**src/rtl/list_walker.sv**
```systemverilog
// Linked-list traversal engine: walks a runtime-writable next-pointer table from
// each accepted head and streams every node (index, tail flag, loop-guard error).
module list_walker #(
  parameter int N = 16,
  parameter bit NO_GAP = 1'b0,
  localparam int W = $clog2(N)
) (
  input  logic         clk,
  input  logic         rst,
  input  logic         wr_en,
  input  logic [W-1:0] wr_ptr,
  input  logic [W-1:0] wr_next,
  input  logic         start_vld,
  input  logic [W-1:0] start,
  output logic         start_rdy,
  output logic         out_vld,
  input  logic         out_rdy,
  output logic [W-1:0] out_ptr,
  output logic [W-1:0] out_idx,
  output logic         out_last,
  output logic         out_err,
  output logic         busy
);

  localparam logic [W-1:0] IDX_MAX = W'(N - 2);

  logic [W-1:0] next_q [N];
  logic         out_vld_q, out_vld_d;
  logic [W-1:0] out_ptr_q, out_ptr_d;
  logic [W-1:0] out_idx_q, out_idx_d;
  logic [W-1:0] nxt;
  logic         guard, term, adv, accept;

  // Table has no reset: contents survive rst and a same-cycle read sees the old value.
  always_ff @(posedge clk) begin
    if (wr_en) next_q[wr_ptr] <= wr_next;
  end

  always_comb begin
    nxt       = out_vld_q ? next_q[out_ptr_q] : '0;
    guard     = out_vld_q && (out_idx_q == IDX_MAX) && (nxt != '0);
    term      = out_vld_q && ((nxt == '0) || guard);
    adv       = !out_vld_q || out_rdy;
    start_rdy = NO_GAP ? (adv && (!out_vld_q || term)) : (adv && !out_vld_q);
    accept    = start_vld && start_rdy;

    out_vld_d = out_vld_q;
    out_ptr_d = out_ptr_q;
    out_idx_d = out_idx_q;
    if (adv) begin
      if (out_vld_q && !term) begin
        out_ptr_d = nxt;
        out_idx_d = out_idx_q + 1'b1;
        out_vld_d = 1'b1;
      end else if (accept) begin
        // A null head is consumed silently and produces no element.
        out_ptr_d = start;
        out_idx_d = '0;
        out_vld_d = (start != '0);
      end else begin
        out_vld_d = 1'b0;
      end
    end
  end

  always_ff @(posedge clk or posedge rst) begin
    if (rst) begin
      out_vld_q <= 1'b0;
      out_ptr_q <= '0;
      out_idx_q <= '0;
    end else begin
      out_vld_q <= out_vld_d;
      out_ptr_q <= out_ptr_d;
      out_idx_q <= out_idx_d;
    end
  end

  assign out_vld  = out_vld_q;
  assign out_ptr  = out_ptr_q;
  assign out_idx  = out_idx_q;
  assign out_last = term;
  assign out_err  = guard;
  assign busy     = out_vld_q;

endmodule

```
**config.mk**
```make
export PLATFORM = ihp-sg13g2
export DESIGN_NAME = list_walker
export DESIGN_NICKNAME = d
export VERILOG_FILES = /design/src/rtl/list_walker.sv
export SDC_FILE = /design/constraint.sdc
export NUM_CORES = 1
export LEC_CHECK = 0
export BUFFER_PORTS_ARGS = -buffer_cell sg13g2_buf_2
export CAP_MARGIN = 20
export CORE_ASPECT_RATIO = 0.75
export CORE_MARGIN = 25
export CORE_UTILIZATION = 42
export CTS_CLUSTER_DIAMETER = 50
export DETAILED_ROUTE_END_ITERATION = 8
export PLACE_DENSITY = 0.64
export SLEW_MARGIN = 20
export SYNTH_ARGS = -nofsm -noshare
export SYNTH_HDL_FRONTEND = slang
export SYNTH_SLANG_ARGS = --single-unit
```
**constraint.sdc**
```tcl
create_clock -name clk -period 1.9 [get_ports clk]
set_input_delay 0.19 -clock clk [delete_from_list [all_inputs] [get_ports clk]]
set_output_delay 0.19 -clock clk [all_outputs]
set_load 0.1 [all_outputs]
```
==> results of run 1 <==
synth_stat cells (all sizes together):
master,number,area [um2]
nand3,4,36.3
or2,1,9.07
a21o,3,38.1
buf,12,227
o21ai,8,72.6
or4,2,29.0
mux4,8,305
a21oi,7,63.5
inv,9,49.0
nand4,3,32.7
a22oi,3,32.5
and2,2,20.0
nand3b,2,25.4
mux2,90,1640
nor2b,2,18.1
nor4,2,21.8
dfrbpq,73,3580
tiehi,1,7.26
a221oi,4,58.1
nor2,22,160
nand2b,8,72.6
nor3,6,54.4
nand2,9,65.3
through the flow:
step | total power (W) | instance area, um2 | setup slack (ns) | hold slack (ns) | instances
3_5_place_dp | 0.00492 | 7350 | 0.0494 | 0.310 | 382
5_1_grt | 0.00741 | 8440 | -0.210 | 0.0568 | 437
3_3_place_gp | 0.00490 | 7350 | 0.115 | 0.309 | 382
4_1_cts | 0.00706 | 8420 | -0.0647 | 0.0750 | 439
2_1_floorplan | 0.00450 | 7080 | 0.0424 | 0.299 | 344
6_report | 0.00711 | 8440 | -0.103 | 0.0903 | 437
path summary, 6_finish.rpt:
kind / start / to / slack (ns)
max in group asynchronous: rst / out_idx[1] / 1.48
min: wr_next[1] / next_q[3][1] / 0.09
max reg2reg: out_ptr[2] / out_idx[1] / 0.05
min in group asynchronous: rst / out_idx[3] / 0.11
min reg2reg: next_q[6][1] / next_q[6][1] / 0.32
max: out_ptr[2] / out_last / -0.10
cell type report:
| type | count | area, um2 | area share (%) |
|---|---|---|---|
| Clock inverter | 7 | 38.1 | 0.452 |
| Tie cell | 64 | 464 | 5.50 |
| Clock buffer | 24 | 800 | 9.48 |
| Sequential cell | 73 | 3580 | 42.4 |
| Timing Repair Buffer | 74 | 726 | 8.60 |
| Multi-Input combinational cell | 186 | 2780 | 32.9 |
| Inverter | 9 | 50.8 | 0.602 |
layout by cell type, fill, tap and decap left out, types with 5 or more instances in the layout:
master / netlist / layout
buf_1: 6 / 41
nor3_1: 6 / 6
inv_1: 9 / 15
a21oi_1: 7 / 5
nor2_1: 22 / 20
o21ai_1: 8 / 8
nand2_1: 9 / 7
tiehi: 1 / 64
buf_2: 1 / 35
nand2b_1: 8 / 8
mux2_1: 87 / 87
dfrbpq_1: 73 / 71
mux4_1: 8 / 8
buf_16: 3 / 18
sequential cells by signal, summed over array words and instances (netlist names):
name     cells
next_q      64
out_idx      4
busy         1
out_ptr      4
report_power, final:
| part | total [W] | internal [W] | switching (W) |
|---|---|---|---|
| Combinational | 0.00240 | 0.00117 | 0.00123 |
| Sequential | 0.00284 | 0.00262 | 0.000225 |
| Clock | 0.00186 | 0.00131 | 0.000550 |
repair_timing:
item	in CTS	in global routing
endpoints found under the setup margin	2	11
cloned	0	0
setup buffers	26	9
gates resized for setup	9	6
pin swaps	5	8
hold endpoints to repair	0	0
kinds of logic after synthesis:
logic type | Yosys count | synth area share, %
flops | 73 | 54.1
simple gates | 63 | 8.23
other cells | 1 | 0.110
buf+inv | 21 | 4.17
mux | 98 | 29.4
compound gates | 25 | 4.00
metal layers:
layer	GRT usage, %	up-vias
Metal2	12.0	1229
Metal4	0	0
Metal3	10.3	66
Metal1	-	1326
Metal5	0	-
==> flow_summary.yaml, run 1 <==
route:
  route.layer.metal2.wl_um: 5620
  drtIter0Drc: 132
  vias: 2621
  wl_metal4_um: 327
  wl_per_cell_um: 28.2
  drc_errors: 0
  via_per_inst: 6.00
  top_layer_used: "Metal4"
  wl_metal3_um: 6390
  wl_um: 12300
  firstDrtPassIters: 4
  ant_nets: 0
yosys:
  synth_warnings: 1
  netlist_instances: 281
  synth-seq-area-share_pct: 54.1
  ys_types: 29
  avgSynthCellArea_um2: 23.5
  ys_ff_latch: 73
  synth_area_um2: 6610
worst_hold_path:
  hold_path.class: "in -> reg"
  hold_path_depth: 2
setup_path:
  slowest_stage: "dfrbpq_2"
  critPathMaxStageDelay_ns: 0.24
  critPathKind: "reg -> out"
  reg2regPathDepth: 11
  start_kind: "register"
  worstPathArrival_ns: 1.81
  cp_max_fo: 8
  crit_buf_inv: 3
  crit_chain: "buf_8 > mux2_1 > mux4_1 > a22oi_1 > nand3_1 > buf_2 > o21ai_1 > and2_2 > buf_16"
  endpoint_kind: "primary output"
  crit_family: "multiplexers"
  cp.required_ns: 1.71
  crit_cells: 9
cells_and_area:
  antenna_cells: 0
  drive_gt1_share_pct: 16.2
  syn_to_final_growth_pct: 27.6
  final_util_pct: 55.4
  fillers: 795
  nets: 442
floorplanning:
  fp.dieH_um: 159
  die_w_um: 195
  pin_count: 30
  num_rows: 28
  tap_cells: 0
  initial_utilization_pct: 43.4
  core_area_um2: 15200
  dieArea_um2: 30900
sta:
  max_slew_margin_pct: 79.4
  finalSetupViolCount: 2
  clock.fmax_mhz: 499
  worstMarginPinSlew_ns: 0.516
  drv_slew: 0
  finalClockSkew_ns: 0.00694
  finalSetupTns_ns: -0.137
  drv_fanout: 1
  period_share_pct: 105
  fin_crit_ns: 2.00
  grt_setup_unrepaired: "true"
  hold_viol_final: 0
  layout_setup_ws_ns: -0.103
clocking:
  path_clk_slew_ns: 0.03
  clock_path_buffers: 2
  h-tree-depth: 4
  clk_latency_ns: 0.29
  hold_buffers: 0
  numCtsBuffers: 17
  cts-root-buf: "buf_8"
  numClockSinks: 73
  cts_tree: "done"
run:
  cap_violations: 0
grt:
  grt.total_usage_pct: 5.55
  grt_pass1_vias: 2740
  grt_overflow: 0
  grt_pass1_wl_um: 19200
  grt_max_degree: 17
  antenna_found_initial: 0
placed_design:
  gp_congestion: 0.508
  dp_hpwl_um: 9120
  io_buffers: 29
status:
  run_status: "complete, but fails checks"
  failed_checks: "max-fanout violations, negative setup slack"
power_and_ir_drop:
  peakVddDrop_uv: 16100
  p_leak_nw: 490
  power_density_nw_per_um2: 843
(Power assumes the default switching activity.)
==> inputs of run 2 (changes only) <==
Settings changed: CORE_UTILIZATION 42 to 35, PLACE_DENSITY 0.64 to 0.55.
==> run 2 against run 1 <==
Net effect:
- the flow still finishes with violations (max-fanout violations, negative setup slack)
- highest routed layer unchanged
- power decreased by 0.13%
- clock power about the same
- global-route usage decreased by 0.65 points
- routed wire length increased by 1.6%
- core utilization decreased by 9.3 points
- sequential share of layout area decreased by 0.40 points
- register-to-register slack got worse by 0.06 ns
- worst setup slack got worse by 0.0027 ns
- largest power group unchanged
- final cell count increased by 1.4%
==> flow_summary.yaml, run 2 (synthesis results as in run 1) <==
grt:
  grt.total_usage_pct: 4.90
  grt_pass1_vias: 2747
  grt_pass1_wl_um: 18600
  grt_overflow: 0
  grt_max_degree: 17
  antenna_found_initial: 0
run:
  cap_violations: 0
sta:
  finalSetupViolCount: 3
  worstMarginPinSlew_ns: 0.483
  drv_fanout: 1
  period_share_pct: 106
  layout_setup_ws_ns: -0.105
  grt_setup_unrepaired: "true"
  hold_viol_final: 0
  clock.fmax_mhz: 499
  fin_crit_ns: 2.01
  finalClockSkew_ns: 0.00397
  drv_slew: 0
  max_slew_margin_pct: 80.7
  finalSetupTns_ns: -0.160
power_and_ir_drop:
  power_density_nw_per_um2: 834
  combPwrFrac_pct: 33.8
  p_switching_w: 0.00197
  p_int_w: 0.00513
  p_sw_share_pct: 27.7
  peakVddDrop_uv: 12700
  p_leak_nw: 682
  seq_power_share_pct: 39.8
  p_clk_share_pct: 26.3
route:
  vias: 2469
  via_per_inst: 5.57
  drc_errors: 0
  wl_per_cell_um: 28.3
  ant_nets: 0
  wl_um: 12500
  drtIter0Drc: 121
  firstDrtPassIters: 5
clocking:
  numClockSinks: 73
  hold_buffers: 0
  h-tree-depth: 4
  clk_latency_ns: 0.29
  path_clk_slew_ns: 0.03
  cts-root-buf: "buf_8"
  cts_tree: "done"
  numCtsBuffers: 17
  clock_path_buffers: 2
worst_hold_path:
  hold_path.class: "in -> async"
setup_path:
  crit_start: "out_ptr[2]"
  reg2reg_from: "out_ptr[2]"
  cp-endpoint: "out_last"
  start_kind: "register"
  rr_endpoint: "out_ptr[2]"
  endpoint_kind: "primary output"
  reg2regPathDepth: 18
  cp.required_ns: 1.71
  worstPathArrival_ns: 1.82
  critPathKind: "reg -> out"
  r2r_slack_ns: -0.01
  cp_max_fo: 5
placed_design:
  io_buffers: 29
  dp_hpwl_um: 9380
  gp_congestion: 0.492
floorplanning:
  initial_utilization_pct: 35.7
  die_w_um: 209
  pin_count: 30
  tap_cells: 0
  dieArea_um2: 35300
  core_area_um2: 18500
  num_rows: 31
  fp.dieH_um: 169
cells_and_area:
  syn_to_final_growth_pct: 28.8
  regMostFlops: "next_q"
  final_cell_mix: "mux2_1 (87), dfrbpq_1 (71), tiehi (64)"
  largest_reg_flops: 64
  antenna_cells: 0
  final_common_cell: "mux2_1"
  final_util_pct: 46.0
  nets: 447
  drive_gt1_share_pct: 15.3
status:
  failed_checks: "max-fanout violations, negative setup slack"
  run_status: "complete, but fails checks"
[run 2: layer usage]
metal / global-route usage [%] / share of wire (%) / vias to the layer above / wire (um)
Metal3: 10.2 / 56 / 21 / 7040
Metal1: - / - / 1336 / -
Metal5: 0 / 0 / - / 0
Metal2: 9.22 / 43 / 1112 / 5430
Metal4: 0 / 0.59 / 0 / 74
[run 2: layout make-up]
cell class	count	area, um2
timing repair buffer	79	811
fill	1077	9990
tie	64	464
sequential	73	3580
clock buffer	25	807
inverter	9	50.8
multi-input combinational	186	2770
clock inverter	7	38.1
[run 2: worst max-delay path: stages (launching register included)]
cell      delay [ns]
dfrbpq_2        0.25
buf_1           0.10
buf_2           0.10
mux2_1          0.18
mux4_1          0.20
a22oi_1         0.11
nand3_1         0.14
o21ai_1         0.17
and2_2          0.17
buf_16          0.09
[run 2: worst min path at each step]
stage               slack (ns)          start       endpoint
floorplan                 0.30  next_q[12][0]  next_q[12][0]
global placement          0.31   next_q[6][1]   next_q[6][1]
detailed placement        0.31   next_q[9][2]   next_q[9][2]
CTS                       0.09            rst     out_idx[3]
global route              0.09            rst     out_idx[3]
finish                    0.10            rst     out_idx[3]
[run 2: per-stage QoR]
stage / setup WS (ns) / hold WS [ns] / power (W) / area, um2 / std cells
after floorplan: 0.0424 / 0.299 / 0.00450 / 7080 / 344
after global routing: -0.223 / 0.0883 / 0.00741 / 8520 / 443
after global placement: 0.110 / 0.308 / 0.00492 / 7360 / 381
final: -0.105 / 0.102 / 0.00710 / 8520 / 443
after detailed placement: 0.0554 / 0.311 / 0.00494 / 7360 / 381
after CTS: -0.0797 / 0.0871 / 0.00701 / 8390 / 432
[run 2: power by group through the flow]
stage	clock network [W]	registers, W	logic, W
floorplan	0	0.00304	0.00147
global placement	0	0.00285	0.00207
detailed placement	0	0.00285	0.00208
CTS	0.00189	0.00283	0.00228
global route	0.00197	0.00287	0.00258
finish	0.00187	0.00283	0.00240
[run 2: repair_timing]
action,CTS,global route
gates cloned,0,0
pin swaps,6,5
setup endpoints to repair,2,7
setup buffers,19,13
resized for setup,5,8
==> inputs of run 3 (changes only) <==
Settings changed: CTS_CLUSTER_SIZE set to 8.
Clock period 1.9 ns to 2.3 ns, I/O delays scaled along.
==> run 3 against run 2 <==
Net effect:
- the run ends with max-fanout violations unresolved
- critical path depth unchanged
- core utilization down 2.3 points
- worst hold slack improved by 0.034 ns
- global-route usage shrank 0.089 points
- clock power fell by 20%
- combinational power decreased by 28%
- via count is 3.9% lower
- non-clock buffer count shrank 30
- sequential share of layout area up 2.2 points
- clock skew increased by 0.0025 ns
- power is 22% lower
- design area is 5.0% lower
==> flow_summary.yaml, run 3 (synthesis results as in run 1) <==
cells_and_area:
  final_cell_mix: "mux2_1 (87), dfrbpq_1 (72), tiehi (64)"
  final_util_pct: 43.7
  largest_reg_flops: 64
  antenna_cells: 0
  syn_to_final_growth_pct: 22.4
  nets: 417
  final_common_cell: "mux2_1"
  fillers: 1097
  regMostFlops: "next_q"
  drive_gt1_share_pct: 13.8
floorplanning:
  initial_utilization_pct: 35.7
  core_area_um2: 18500
  pin_count: 30
  fp.dieH_um: 169
  dieArea_um2: 35300
  num_rows: 31
  die_w_um: 209
  tap_cells: 0
sta:
  grt_setup_unrepaired: "false"
  drv_fanout: 1
  max_slew_margin_pct: 75.4
  hold_viol_final: 0
  worstMarginPinSlew_ns: 0.616
  period_share_pct: 92.6
  clock.fmax_mhz: 470
  fin_crit_ns: 2.13
  finalClockSkew_ns: 0.00645
  finalSetupViolCount: 0
  finalSetupTns_ns: 0
  drv_slew: 0
grt:
  grt_pass1_vias: 2661
  grt_overflow: 0
  grt.total_usage_pct: 4.81
  antenna_found_initial: 0
  grt_pass1_wl_um: 18200
  grt_max_degree: 17
setup_path:
  reg2reg_from: "out_ptr[2]"
  critPathMaxStageDelay_ns: 0.25
  endpoint_kind: "primary output"
  critPathKind: "reg -> out"
  cp_max_fo: 8
  start_kind: "register"
  r2r_slack_ns: 0.32
  cp.required_ns: 2.07
  slowest_stage: "dfrbpq_2"
  reg2regPathDepth: 11
  rr_endpoint: "out_ptr[3]"
  crit_chain: "buf_4 > buf_1 > mux2_1 > mux4_1 > a22oi_1 > nand3_1 > o21ai_1 > and2_1 > buf_16"
  worstPathArrival_ns: 1.90
clocking:
  numCtsBuffers: 17
  cts_tree: "done"
  path_clk_slew_ns: 0.03
  clk_latency_ns: 0.30
  hold_buffers: 0
  numClockSinks: 73
  cts-root-buf: "buf_8"
  h-tree-depth: 4
  clock_path_buffers: 2
power_and_ir_drop:
  p_leak_nw: 702
  power_density_nw_per_um2: 685
  power_w: 0.00554
  p_int_w: 0.00401
  seq_power_share_pct: 41.9
  p_sw_share_pct: 27.6
  p_clk_share_pct: 26.9
  peakVddDrop_uv: 29400
  combPwrFrac_pct: 31.2
  p_switching_w: 0.00153
route:
  wl_metal4_um: 88
  drtIter0Drc: 129
  wl_um: 12100
  wl_per_cell_um: 29.8
  drc_errors: 0
  via_per_inst: 5.86
  ant_nets: 0
  firstDrtPassIters: 4
  vias: 2372
  wl_metal3_um: 6800
  route.layer.metal2.wl_um: 5160
worst_hold_path:
  hold_path_end: "next_q[2][2]"
  hold_path_depth: 2
  hold_path.class: "in -> reg"
  hp-start: "wr_next[2]"
run:
  cap_violations: 0
status:
  run_status: "complete, but fails checks"
  failed_checks: "max-fanout violations"
placed_design:
  dp_hpwl_um: 9150
  gp_congestion: 0.494
  io_buffers: 29
## run 3: power groups by stage
| stage | Combinational (W) | Sequential, W | Clock [W] |
|---|---|---|---|
| final | 0.00173 | 0.00232 | 0.00149 |
| after global routing | 0.00185 | 0.00236 | 0.00157 |
| after CTS | 0.00171 | 0.00233 | 0.00152 |
| after detailed placement | 0.00168 | 0.00234 | 0 |
| after global placement | 0.00167 | 0.00234 | 0 |
| after floorplan | 0.00121 | 0.00250 | 0 |
## run 3: worst max-delay path by stage
stage	from	endpoint	slack [ns]	depth (start not counted)
after CTS	out_ptr[2]	out_last	0.08	9
after global placement	out_ptr[2]	out_last	0.25	9
after floorplan	busy	out_err	0.01	6
after global routing	out_ptr[2]	out_last	0.007	9
final	out_ptr[2]	out_last	0.17	9
after detailed placement	out_ptr[2]	out_last	0.15	8
## run 3: per-layer routing
metal,vias up,global-route usage [%],share of wire [%]
Metal5,-,0,0.16
Metal4,5,0,0.73
Metal3,28,9.92,56
Metal2,1071,9.17,43
Metal1,1268,-,-
## run 3: through the flow
stage | instances | worst slack (ns) | hold WS [ns] | area [um2]
6_report | 405 | 0.171 | 0.136 | 8100
5_1_grt | 405 | 0.00670 | 0.118 | 8100
4_1_cts | 403 | 0.0826 | 0.126 | 8080
3_5_place_dp | 378 | 0.152 | 0.310 | 7270
3_3_place_gp | 378 | 0.250 | 0.310 | 7270
2_1_floorplan | 344 | 0.0105 | 0.299 | 7070
## run 3: area by class of cell
class,instances,area (um2),area share [%]
clock buffer,17,749,9.26
tie,64,464,5.74
multi-input combinational,186,2750,34.0
inverter,9,49.0,0.605
sequential,73,3580,44.2
clock inverter,7,38.1,0.471
timing repair buffer,49,464,5.74
## run 3: repair_timing
action / 4_1_cts / 5_1_grt
endpoints found under the setup margin: 2 / 2
setup buffers: 1 / 2
pin swaps: 1 / 0
resized for setup: 4 / 1
## run 3: worst max-delay path: cells and delay by family, from the launching register on
kind	cells	cell delay, ns
AOI/OAI and AO/OA	2	0.30
DFF	1	0.25
and+or+nand+nor	2	0.32
muxes	2	0.36
buffers and inverters	3	0.38
